**src/rtl/inta_sequencer_if.sv**
```systemverilog
// CPU/cascade-facing acknowledge and data-bus bundle of the PIC
// priority and acknowledge stage.
interface inta_sequencer_if;
    logic       INTA_n;
    logic       Address_Write_Enable;
    logic       INT;
    logic [2:0] Interrupt_Location;
    logic       interruptExists;
    logic [7:0] Data_Out;
    logic       Data_Out_En;

    modport master (
        output INTA_n,
        output Address_Write_Enable,
        input  INT,
        input  Interrupt_Location,
        input  interruptExists,
        input  Data_Out,
        input  Data_Out_En
    );

    modport slave (
        input  INTA_n,
        input  Address_Write_Enable,
        output INT,
        output Interrupt_Location,
        output interruptExists,
        output Data_Out,
        output Data_Out_En
    );
endinterface

```
**src/rtl/inta_sequencer.sv**
```systemverilog
// 8259-style priority resolver and two-pulse 8086 INTA sequencer
// with ISR bookkeeping, EOI/AEOI handling and vector drive.
module inta_sequencer #(
    parameter int         NUM_IR       = 8,
    parameter logic [2:0] SPURIOUS_LOC = 3'd7
) (
    input  logic              clk,
    input  logic              rst,
    input  logic [NUM_IR-1:0] IRR,
    input  logic [NUM_IR-1:0] IMR,
    input  logic [7:0]        ICW2,
    input  logic              AEOI,
    input  logic              EOI_Strobe,
    input  logic              EOI_Specific,
    input  logic [2:0]        EOI_Level,
    output logic [NUM_IR-1:0] IRR_Clear,
    output logic [NUM_IR-1:0] ISR,
    inta_sequencer_if.slave   bus
);
    typedef enum logic [1:0] {
        IDLE,
        ACK1,
        ACK2,
        DRIVE
    } state_t;

    state_t            state_q;
    state_t            state_d;
    logic              inta_d;
    logic              fall;
    logic              rise;
    logic [NUM_IR-1:0] req;
    logic [2:0]        cand;
    logic [2:0]        isr_low;
    logic              valid;
    logic              int_q;
    logic              int_d;
    logic [2:0]        loc_q;
    logic [2:0]        loc_d;
    logic              exists_q;
    logic              exists_d;
    logic [NUM_IR-1:0] isr_q;
    logic [NUM_IR-1:0] isr_d;
    logic [NUM_IR-1:0] irr_clr_q;
    logic [NUM_IR-1:0] irr_clr_d;
    logic [NUM_IR-1:0] set_mask;
    logic [NUM_IR-1:0] clr_mask;
    logic [7:0]        data_out;
    logic              data_out_en;
    logic              unused_icw2;

    assign unused_icw2 = &{1'b0, ICW2[2:0]};

    assign fall = inta_d & ~bus.INTA_n;
    assign rise = ~inta_d & bus.INTA_n;

    // Scan high to low so the lowest set index wins.
    always_comb begin
        req     = IRR & ~IMR;
        cand    = SPURIOUS_LOC;
        isr_low = '0;
        for (int i = NUM_IR - 1; i >= 0; i--) begin
            if (req[i])   cand    = 3'(i);
            if (isr_q[i]) isr_low = 3'(i);
        end
        valid = (req != '0) &&
                ((isr_q == '0) || (cand < isr_low));
    end

    always_ff @(posedge clk) begin
        if (rst) begin
            state_q   <= IDLE;
            inta_d    <= 1'b1;
            int_q     <= 1'b0;
            loc_q     <= SPURIOUS_LOC;
            exists_q  <= 1'b0;
            isr_q     <= '0;
            irr_clr_q <= '0;
        end else begin
            state_q   <= state_d;
            inta_d    <= bus.INTA_n;
            int_q     <= int_d;
            loc_q     <= loc_d;
            exists_q  <= exists_d;
            isr_q     <= isr_d;
            irr_clr_q <= irr_clr_d;
        end
    end

    always_comb begin
        state_d = state_q;
        unique case (state_q)
            IDLE:  if (fall) state_d = ACK1;
            ACK1:  if (rise) state_d = ACK2;
            ACK2:  if (fall) state_d = DRIVE;
            DRIVE: if (rise) state_d = IDLE;
            default: state_d = IDLE;
        endcase
    end

    always_comb begin
        int_d       = int_q;
        loc_d       = loc_q;
        exists_d    = exists_q;
        set_mask    = '0;
        clr_mask    = '0;
        irr_clr_d   = '0;
        data_out    = '0;
        data_out_en = 1'b0;
        if (EOI_Strobe) begin
            if (EOI_Specific)
                clr_mask = NUM_IR'(1) << EOI_Level;
            else if (isr_q != '0)
                clr_mask = NUM_IR'(1) << isr_low;
        end
        unique case (state_q)
            IDLE: begin
                int_d    = valid;
                loc_d    = cand;
                exists_d = valid;
                if (fall && valid) begin
                    set_mask  = NUM_IR'(1) << cand;
                    irr_clr_d = NUM_IR'(1) << cand;
                end else if (fall) begin
                    loc_d    = SPURIOUS_LOC;
                    exists_d = 1'b0;
                end
            end
            DRIVE: begin
                data_out    = {ICW2[7:3], loc_q};
                data_out_en = bus.Address_Write_Enable &
                              ~bus.INTA_n;
                if (rise && AEOI && exists_q)
                    clr_mask = clr_mask | (NUM_IR'(1) << loc_q);
            end
            default: ;
        endcase
        // Clear before set so a same-bit collision keeps the set.
        isr_d = (isr_q & ~clr_mask) | set_mask;
    end

    assign ISR                    = isr_q;
    assign IRR_Clear              = irr_clr_q;
    assign bus.INT                = int_q;
    assign bus.Interrupt_Location = loc_q;
    assign bus.interruptExists    = exists_q;
    assign bus.Data_Out           = data_out;
    assign bus.Data_Out_En        = data_out_en;
endmodule
```
**src/flat_wrapper.sv**
```systemverilog
// flat-port wrapper written by rule: the top's interface ports become plain ports
module inta_sequencer_flat 
#(
    parameter int         NUM_IR       = 8,
    parameter logic [2:0] SPURIOUS_LOC = 3'd7
)
  (clk, rst, IRR, IMR, ICW2, AEOI, EOI_Strobe, EOI_Specific, EOI_Level, IRR_Clear, ISR, bus_INTA_n, bus_Address_Write_Enable, bus_INT, bus_Interrupt_Location, bus_interruptExists, bus_Data_Out, bus_Data_Out_En);
  inta_sequencer_if bus_i ();
  input  logic clk;
  input  logic rst;
  input  logic [NUM_IR-1:0] IRR;
  input  logic [NUM_IR-1:0] IMR;
  input  logic [7:0] ICW2;
  input  logic AEOI;
  input  logic EOI_Strobe;
  input  logic EOI_Specific;
  input  logic [2:0] EOI_Level;
  output logic [NUM_IR-1:0] IRR_Clear;
  output logic [NUM_IR-1:0] ISR;
  input wire logic [$bits(bus_i.INTA_n)-1:0] bus_INTA_n;
  input wire logic [$bits(bus_i.Address_Write_Enable)-1:0] bus_Address_Write_Enable;
  output wire logic [$bits(bus_i.INT)-1:0] bus_INT;
  output wire logic [$bits(bus_i.Interrupt_Location)-1:0] bus_Interrupt_Location;
  output wire logic [$bits(bus_i.interruptExists)-1:0] bus_interruptExists;
  output wire logic [$bits(bus_i.Data_Out)-1:0] bus_Data_Out;
  output wire logic [$bits(bus_i.Data_Out_En)-1:0] bus_Data_Out_En;
  assign bus_i.INTA_n = bus_INTA_n;
  assign bus_i.Address_Write_Enable = bus_Address_Write_Enable;
  assign bus_INT = bus_i.INT;
  assign bus_Interrupt_Location = bus_i.Interrupt_Location;
  assign bus_interruptExists = bus_i.interruptExists;
  assign bus_Data_Out = bus_i.Data_Out;
  assign bus_Data_Out_En = bus_i.Data_Out_En;
  inta_sequencer #(.NUM_IR(NUM_IR), .SPURIOUS_LOC(SPURIOUS_LOC)) u_core (.clk(clk), .rst(rst), .IRR(IRR), .IMR(IMR), .ICW2(ICW2), .AEOI(AEOI), .EOI_Strobe(EOI_Strobe), .EOI_Specific(EOI_Specific), .EOI_Level(EOI_Level), .IRR_Clear(IRR_Clear), .ISR(ISR), .bus(bus_i));
endmodule
```
**config.mk**
```make
export PLATFORM = asap7
export DESIGN_NAME = inta_sequencer_flat
export DESIGN_NICKNAME = d
export VERILOG_FILES = /design/src/rtl/inta_sequencer_if.sv /design/src/rtl/inta_sequencer.sv /design/src/flat_wrapper.sv
export SDC_FILE = /design/constraint.sdc
export NUM_CORES = 1
export LEC_CHECK = 0
export ABC_AREA = 1
export BUFFER_PORTS_ARGS = -buffer_cell BUFx2_ASAP7_75t_R
export CORE_UTILIZATION = 40
export CORNER = TC
export CTS_BUF_LIST = BUFx8_ASAP7_75t_R
export CTS_CLUSTER_DIAMETER = 8
export DETAILED_ROUTE_END_ITERATION = 6
export PLACE_DENSITY_LB_ADDON = 0.12
export SLEW_MARGIN = 20
export SYNTH_ARGS = -nofsm -noshare
export SYNTH_HDL_FRONTEND = slang
export SYNTH_SLANG_ARGS = --single-unit
```
**constraint.sdc**
```tcl
# times in ps, capacitances in fF
create_clock -name clk -period 854 [get_ports clk]
set_input_delay 170.8 -clock clk [delete_from_list [all_inputs] [get_ports clk]]
set_output_delay 170.8 -clock clk [all_outputs]
set_load 3 [all_outputs]
```
==> impl_metrics.csv, run 1 <==
group,metric,value,unit
grt,grt_overflow,0,
grt,grt_util_all_layers,0.0640,
final_layout,layout.nets,323,
critical_path,worstPathArrival,254,ps
sta,final.setup_skew,2.41,ps
clock_network,cts_tree,"built",
die,core-area,61.7,sq um
sta,holdWs,58.1,ps
route,drt-wirelength-per-cell,1.45,um
critical_path,path_buf_inv,3,
critical_path,cp-start-kind,"input port",
clock_network,clk_latency,45,ps
final_layout,diodes,0,
critical_path,cp-end-kind,"primary output",
sta,tns,0,ps
sta,min_period_over_period,0.498,
die,die_height,9.93,um
clock_network,cts_hold_buf,0,
flow_run,max-cap-violations,0,
critical_path,r2r_cells,10,
critical_path,worstPathMaxFanout,4,
critical_path,slowest_delay,25,ps
critical_path,crit_required,683,ps
die,io_pins,64,
synth,synthArstFlopShare,0,
sta,slew_headroom,0.689,
final_layout,area_growth,25.5,%
grt,grt_pass1_wl,815,um
final_layout,final_cell_area,31.6,sq um
synth,syn_nets,261,
clock_network,cts_resized,0,
sta,setup_viol,0,
critical_path,r2r-start,"u_core.ISR[5]",
placed_design,dpl.hpwl,438,um
final_layout,multi_input_comb_area,16.0,sq um
critical_path,critPathSlowestCell,"AND3x1",
synth,synth_cells,227,
route,first_iter_violations,18,
route,vias_per_cell,5.70,
route,dr.pass1.iters,3,
final_layout,final_common_cell,"BUFx2",
placed_design,post-place-ws,397,ps
outcome,status,"completed",
sta,fmax,2350,MHz
pwr,powerDensity,2770,mW/mm^2
die,start_util,0.408,
synth,synthFlopType,"DFFHQNx1",
synth,ys_seq_area_frac,0.267,
pwr,vdd_drop_max,1.21,mV
clock_network,cts_root_buffer,"BUFx8",
route,antenna_left,0,
pwr,leakage,0.0277,uW
synth,avgSynthCellArea,0.111,sq um
die,rows,29,
critical_path,r2r-end,"u_core.ISR[4]",
route,drt-total-wl,503,um
die,dieArea,98.6,sq um
grt,grt_pass1_vias,1942,
die,die_x,9.93,um
clock_network,numCtsBuffers,3,
sta,slew_violations,0,
final_layout,layout_common_cells,"BUFx2, INVx1, NOR2x1",
critical_path,ff2ff_setup_slack,522,ps
synth,synth_cell_type_count,25,
hold_path,whs_path_depth,1,
final_layout,drive_gt1_frac,0.382,
sta,fin_crit,425,ps
sta,hold_viol,0,
route,route.detailed.drc,0,
route,vias,1972,
synth,synth_area,25.2,sq um
placed_design,place.gp.congestion,0.568,
critical_path,cp_top_family,"buffers and inverters",
critical_path,cpMostUsedCell,"BUFx2",
pwr,fin_total_pwr,87.5,uW
placed_design,io_buffers,60,
sta,tightest_slew,99.7,ps
placed_design,post_dp_cell_area,31.0,sq um
clock_network,cts.clk_slew.worst_paths,17,ps
clock_network,clockBufferDepth,2,
critical_path,path_cells,"BUFx2, INVx1, AND3x1, BUFx2",
clock_network,cts_sinks,23,
clock_network,cts_setup_buffers,0,
final_layout,seqCellArea,6.71,sq um
sta,setup_ws,429,ps
final_layout,fill_cells,365,
clock_network,htreeDepth,1,
grt,grt_max_degree,13,
hold_path,holdCritPathClass,"flop to flop",
hold_path,hold_end,"u_core.state_q[1]",
synth,yosysWarnings,1,
synth,ys_seq_elements,23,
hold_path,hp-start,"u_core.state_q[1]",
critical_path,crit_type,"input port to primary output",
sta,rsz0062_at_grt,"false",
-- through the flow --
stage / util / std cells
floorplan: - / 227
global placement: 0.502 / 342
detailed placement: 0.502 / 342
CTS: 0.512 / 346
global route: 0.512 / 346
finish: 0.512 / 346
-- synth_stat cells (2+ instances only) --
master,count,area [sq um]
AO21x1,11,0.962
NOR2x2,2,0.292
AND3x1,9,0.787
OAI21x1,18,2.10
DFFHQNx1,23,6.71
NAND2x2,8,1.17
AND2x2,19,1.66
INVx2,8,0.467
NAND2x1,18,1.57
OA21x2,6,0.612
OA211x2,2,0.233
INVx1,41,1.79
AOI22x1,4,0.583
AO32x1,2,0.233
NOR2x1,27,2.36
OR3x1,8,0.700
AOI21x1,10,1.17
NAND3x2,2,0.583
BUFx2,3,0.219
-- final cells by class --
cell class | count | area share
clock buffers | 3 | 0.0166
clock inverters | 1 | 0.00139
repair buffers | 60 | 0.139
inverters | 49 | 0.0716
multi-input cells | 152 | 0.506
flip-flops and latches | 23 | 0.212
well taps | 58 | 0.0536
-- worst max-delay path by stage --
stage	end	from	depth (start not counted)	slack, ps
after global routing	bus_Data_Out_En	bus_INTA_n	4	427
after CTS	bus_Data_Out_En	bus_INTA_n	4	429
after floorplan	u_core.ISR[4]	IMR[2]	10	439
after global placement	u_core.ISR[4]	IMR[5]	12	396
final	bus_Data_Out_En	bus_INTA_n	4	429
after detailed placement	u_core.ISR[4]	IMR[5]	12	397
-- registers in the layout, indices dropped and copies added, names as in the netlist --
name	count
u_core.IRR_Clear	8
u_core.ISR	8
u_core.bus.Interrupt_Location	3
u_core.bus.interruptExists	1
u_core.inta_d	1
u_core.state_q	2
-- report_power, final --
| part | total, uW | switching [uW] | internal (uW) | leakage, uW |
|---|---|---|---|---|
| Clock | 22.1 | 9.84 | 12.2 | 0.000742 |
| Combinational | 29.9 | 19.0 | 10.9 | 0.0218 |
| Sequential | 35.6 | 1.31 | 34.2 | 0.00509 |
| Total | 87.5 | 30.2 | 57.3 | 0.0277 |
-- routing by layer --
metal,track usage,wire length [um]
M4,0.0244,43
M7,0,0
M3,0.126,240
M5,0.0263,34
M6,0,0
M2,0.135,185
-- cells by family after synthesis --
| family | share of synthesized area |
|---|---|
| buffers and inverters | 0.0985 |
| AO/OA/AOI/OAI | 0.253 |
| flip-flops | 0.267 |
| XOR/XNOR | 0.00695 |
| AND/OR/NAND/NOR | 0.375 |
No activity file was read; power rests on OpenSTA's default activity.
==> inputs of run 2 (changes only) <==
--- a/config.mk
+++ b/config.mk
@@ -5,7 +5,7 @@
 export SDC_FILE = /design/constraint.sdc
 export NUM_CORES = 1
 export LEC_CHECK = 0
-export ABC_AREA = 1
+export ABC_AREA = 0
 export BUFFER_PORTS_ARGS = -buffer_cell BUFx2_ASAP7_75t_R
 export CORE_UTILIZATION = 40
 export CORNER = TC
==> constraint.sdc (replaced) <==
# times in ps, capacitances in fF
create_clock -name clk -period 434 [get_ports clk]
set_input_delay 86.8 -clock clk [delete_from_list [all_inputs] [get_ports clk]]
set_output_delay 86.8 -clock clk [all_outputs]
set_load 3 [all_outputs]
==> run 2 against run 1 <==
Compared with the run above:
- cell count decreased by 7.5%
- clock-buffer cell count unchanged
- worst setup slack got worse by 310 ps
- clock skew decreased by 0.45 ps
- synthesized cell count decreased by 8.4%
==> impl_metrics.csv, run 2 <==
group,metric,value,unit
sta,setup_viol,0,
final_layout,stdcell_count,320,
synth,yosysMostFrequentCell,"INVx1",
critical_path,r2r-end,"u_core.IRR_Clear[7]",
clock_network,numCtsBuffers,3,
final_layout,area_growth,26.2,%
sta,slew_violations,0,
die,start_util,0.420,
placed_design,dpl.hpwl,426,um
synth,synth_cell_type_count,30,
synth,avgSynthCellArea,0.111,sq um
grt,busiest_layer,"M2",
sta,fin_crit,319,ps
clock_network,clk_latency,46,ps
grt,grtUsagem4,0.0255,
synth,synth_area,23.0,sq um
clock_network,cts.clk_slew.worst_paths,17,ps
synth,synth_comb_area_leader,"simple AND/OR/NAND/NOR gates",
critical_path,slowest_delay,64,ps
critical_path,cp-endpoint,"u_core.IRR_Clear[7]",
critical_path,worstPathArrival,353,ps
route,vias,2023,
sta,final.setup_skew,1.95,ps
grt,grt_overflow,0,
critical_path,cp-start-kind,"flop",
synth,syn_nets,242,
route,first_iter_violations,81,
grt,grt_use_m2,0.161,
synth,synth-adder-area-share,0.00571,
route,route.detailed.drc,0,
route,drt-total-wl,513,um
grt,grt_util_all_layers,0.0732,
synth,synth_largest_area_cell,"DFFHQNx1",
die,dieArea,91.8,sq um
pwr,leakage,0.0268,uW
final_layout,final_common_cell,"BUFx2",
route,wl_m4,41,um
route,drt-m2-wl,211,um
sta,rsz0062_at_grt,"false",
sta,tns,0,ps
final_layout,fin_util,0.530,
synth,yosys.area_share.simple,0.380,
critical_path,cp-end-kind,"flop",
synth,synth_xor_area_frac,0.00698,
grt,grtUsagem3,0.143,
critical_path,r2r_cells,7,
pwr,vdd_drop_max,1.55,mV
final_layout,drive_gt1_frac,0.406,
synth,yosysWarnings,1,
critical_path,crit_start,"u_core.ISR[1]",
placed_design,placedCellCount,316,
critical_path,path_cells,"AND2x4, AND3x4, OA211x2, NOR3x1, OR4x1, NAND2x2, AND5x1",
critical_path,critPathSlowestCell,"DFFHQNx1",
grt,grt_pass1_wl,866,um
synth,synth_cells,208,
sta,min_period_over_period,0.736,
sta,hold_viol,0,
synth,synthArstFlopShare,0,
die,die_x,9.58,um
clock_network,cts_sinks,23,
critical_path,r2r-start,"u_core.ISR[1]",
route,drt-wirelength-per-cell,1.60,um
clock_network,cts_resized,0,
critical_path,crit_type,"flop to flop",
outcome,status,"completed",
final_layout,layout_common_cells,"BUFx2, INVx1, DFFHQNx1",
clock_network,cts_tree,"built",
route,wl_m3,235,um
critical_path,worstPathMaxFanout,17,
clock_network,clockBufferDepth,2,
clock_network,htreeDepth,1,
hold_path,holdCritPathClass,"input port to flop",
synth,synth_compound_area_frac,0.205,
synth,yosys-top-cells-area,"DFFHQNx1, INVx1, AND2x2, AND3x1, NAND2x1",
flow_run,max-cap-violations,0,
grt,grt_pass1_vias,1958,
final_layout,layout.nets,301,
die,io_pins,64,
synth,ys_seq_elements,23,
die,core-area,54.7,sq um
placed_design,place.gp.congestion,0.553,
critical_path,ff2ff_setup_slack,115,ps
route,antenna_left,0,
synth,synth_top_area_frac,0.292,
final_layout,diodes,0,
sta,slew_headroom,0.746,
sta,fmax,3130,MHz
critical_path,crit_required,468,ps
synth,synth.top_cells.by_count,"INVx1, DFFHQNx1, AND2x2",
clock_network,cts_setup_buffers,0,
route,dr.pass1.iters,3,
synth,ys_seq_area_frac,0.292,
sta,tightest_slew,81.2,ps
clock_network,cts_hold_buf,0,
die,rows,27,
route,vias_per_cell,6.32,
synth,synthFlopType,"DFFHQNx1",
die,die_height,9.58,um
clock_network,cts_root_buffer,"BUFx8",
placed_design,io_buffers,60,
grt,grt_max_degree,18,
pwr,powerDensity,5520,mW/mm^2
## run 2: cell types whose count changed after synthesis, moves of 5 or more
| cell | before | now |
|---|---|---|
| OAI21x1 | 18 | 2 |
| NOR2x1 | 27 | 5 |
| NAND2x1 | 18 | 13 |
| AND4x1 | 0 | 11 |
| NAND2x2 | 8 | 1 |
| OR4x1 | 0 | 5 |
| AND5x1 | 0 | 7 |
## run 2: kinds of logic (layout without fill, tap and decap cells)
logic type | count (synthesis) | count (layout)
AO/OA/AOI/OAI | 42 | 42
XOR/XNOR | 1 | 1
adder cells (fa/ha/maj) | 1 | 1
flip-flops | 23 | 23
AND/OR/NAND/NOR | 90 | 90
buffers and inverters | 51 | 109
## run 2: worst min-delay path by stage
| stage | start | to | slack [ps] | depth (start not counted) |
|---|---|---|---|---|
| detailed placement | u_core.inta_d | u_core.state_q[0] | 80 | 2 |
| CTS | IRR[1] | u_core.IRR_Clear[1] | 65 | 2 |
| global placement | u_core.inta_d | u_core.state_q[0] | 81 | 2 |
| floorplan | u_core.inta_d | u_core.state_q[0] | 77 | 2 |
| global route | IRR[1] | u_core.IRR_Clear[1] | 65 | 2 |
| finish | IRR[1] | u_core.IRR_Clear[1] | 65 | 2 |
## run 2: through the flow
step,instance area [sq um],worst slack (ps),total power (uW),hold slack [ps]
2_1_floorplan,23.0,110,107,76.6
3_3_place_gp,28.4,69.4,118,80.6
3_5_place_dp,28.4,68.4,118,80.5
4_1_cts,29.0,116,161,65.4
5_1_grt,29.0,106,165,65.5
6_report,29.0,115,160,65.3
## run 2: routing by layer
metal	vias up	share of wire
M7	-	0
M6	0	0
M5	0	0.047
M4	35	0.080
M3	107	0.46
M2	1037	0.41
M1	844	-
## run 2: final cells by class
class | count | area [sq um]
Fill cell | 345 | 25.7
Multi-Input combinational cell | 134 | 13.7
Sequential cell | 23 | 6.71
Timing Repair Buffer | 60 | 4.37
Inverter | 45 | 2.03
Tap cell | 54 | 1.57
Clock buffer | 3 | 0.525
Clock inverter | 1 | 0.0583
## run 2: critical path, delay by kind of cell (launching register included)
family / cells / cell delay [ps]
AND/OR/NAND/NOR: 6 / 210
flip-flops: 1 / 64
AO/OA/AOI/OAI: 1 / 29
## run 2: power breakdown
part,internal [uW],switching (uW),leakage (uW)
clock,24.2,20.2,0.000767
combinational,19.7,25.8,0.0209
sequential,66.9,3.45,0.00508
==> inputs of run 3 (changes only) <==
==> constraint.sdc (replaced) <==
# times in ps, capacitances in fF
create_clock -name clk -period 290 [get_ports clk]
set_input_delay 58 -clock clk [delete_from_list [all_inputs] [get_ports clk]]
set_output_delay 58 -clock clk [all_outputs]
set_load 3 [all_outputs]
==> run 3 against run 2 <==
Compared with the run above:
- the run now ends with negative setup slack unresolved
- sequential cell count unchanged
- wire length grew 6.2%
- critical path type unchanged
- worst hold slack lost 28 ps
- largest power group unchanged
- clock power is 46% higher
==> impl_metrics.csv, run 3 (synthesis results as in run 2) <==
group,metric,value,unit
die,core-area,54.7,sq um
route,first_iter_violations,45,
route,vias_per_cell,6.06,
pwr,fin_total_pwr,257,uW
sta,fmax,3350,MHz
critical_path,cp-start-kind,"flop",
die,dieArea,91.8,sq um
grt,grt_max_degree,15,
final_layout,final_cell_area,32.6,sq um
sta,setup_ws,-8.45,ps
critical_path,crit_required,324,ps
critical_path,worstPathArrival,332,ps
final_layout,diodes,0,
hold_path,whs_path_depth,2,
route,drt-wirelength-per-cell,1.52,um
flow_run,max-cap-violations,0,
route,antenna_left,0,
sta,hold_viol,0,
critical_path,cp-end-kind,"flop",
route,dr.pass1.iters,4,
critical_path,crit_type,"flop to flop",
clock_network,cts_tree,"built",
sta,slew_headroom,0.817,
route,drt-total-wl,545,um
outcome,violations,"negative setup slack",
sta,fin_crit,298,ps
critical_path,r2r_cells,8,
placed_design,io_buffers,60,
sta,min_period_over_period,1.03,
clock_network,clockBufferDepth,2,
final_layout,final_common_cell,"BUFx2",
clock_network,clk_latency,45,ps
grt,grt_overflow,0,
die,start_util,0.420,
clock_network,cts.clk_slew.worst_paths,16,ps
outcome,status,"finished, violations left",
die,die_height,9.58,um
grt,grt_pass1_wl,873,um
sta,tightest_slew,58.6,ps
final_layout,layout_common_cells,"BUFx2, INVx1, BUFx3",
route,route.detailed.drc,0,
critical_path,worstPathMaxFanout,5,
clock_network,htreeDepth,1,
hold_path,holdCritPathClass,"input port to flop",
placed_design,dpl.hpwl,463,um
placed_design,post_dp_cell_area,31.5,sq um
grt,grt_util_all_layers,0.0749,
die,die_x,9.58,um
sta,rsz0062_at_grt,"true",
placed_design,placedCellCount,351,
final_layout,layout.nets,339,
clock_network,cts_sinks,23,
pwr,vdd_drop_max,2.53,mV
die,rows,27,
sta,setup_viol,9,
die,io_pins,64,
sta,final.setup_skew,1.73,ps
clock_network,cts_root_buffer,"BUFx8",
final_layout,area_growth,41.7,%
route,vias,2169,
clock_network,numCtsBuffers,3,
placed_design,place.gp.congestion,0.545,
pwr,powerDensity,7880,mW/mm^2
sta,slew_violations,0,
final_layout,drive_gt1_frac,0.484,
pwr,leakage,0.0331,uW
final_layout,stdcell_count,358,
grt,grt_pass1_vias,2053,
==> run 3: changes by cell type in the layout (fill, tap and decap cells not counted), sizes merged <==
cell / delta
BUF: +37
NAND2: +1
==> run 3: worst paths after layout <==
check | startpoint | endpoint | slack (ps)
hold reg to reg | u_core.inta_d | u_core.state_q[0] | 80
hold / removal | IRR[1] | u_core.IRR_Clear[1] | 37
setup reg to reg | u_core.ISR[7] | u_core.IRR_Clear[2] | -8
setup / recovery | u_core.ISR[7] | u_core.IRR_Clear[2] | -8
==> run 3: where the power goes <==
part	total (uW)	internal [uW]	switching, uW
Clock	64.8	36.2	28.6
Combinational	86.8	43.6	43.2
Sequential	105	100	4.99
==> run 3: metrics by stage <==
step	hold WS, ps	setup slack (ps)	TNS, ps	util
global route	36.9	-15.1	-138	0.596
finish	36.9	-8.45	-46.3	0.596
global placement	80.8	-24.6	-214	0.576
floorplan	66.0	-7.73	-30.6	-
detailed placement	80.8	-26.5	-238	0.576
CTS	36.9	-4.61	-17.7	0.595
==> run 3: metal layers <==
metal	track usage	vias up	wire length, um
M1	-	921	-
M2	0.155	1102	210
M3	0.153	110	257
M4	0.0269	36	46
M5	0.0291	0	30
M6	0	0	0
M7	0	-	0
==> run 3: final cells by class <==
class	instances	area, sq um
inverters	45	2.03
repair buffers	97	7.79
fillers	345	22.1
clock buffers	3	0.525
well taps	54	1.57
flip-flops and latches	23	6.72
multi-input cells	135	13.9
clock inverters	1	0.0583
==> run 3: what timing repair did <==
| item | CTS | global route |
|---|---|---|
| resized for setup | 3 | 1 |
| setup buffers | 2 | 0 |
| gates cloned | 1 | 0 |
| setup endpoints to repair | 11 | 17 |
| hold buffers | 0 | 0 |
| pin swaps | 9 | 3 |
==> run 3: critical path: stages, from the launching register on <==
cell      delay [ps]
DFFHQNx1          64
AND4x1            31
INVx1             15
OA211x2           30
NOR3x1            16
OR4x1             53
NAND2x2           28
BUFx6f            23
AND3x2            27
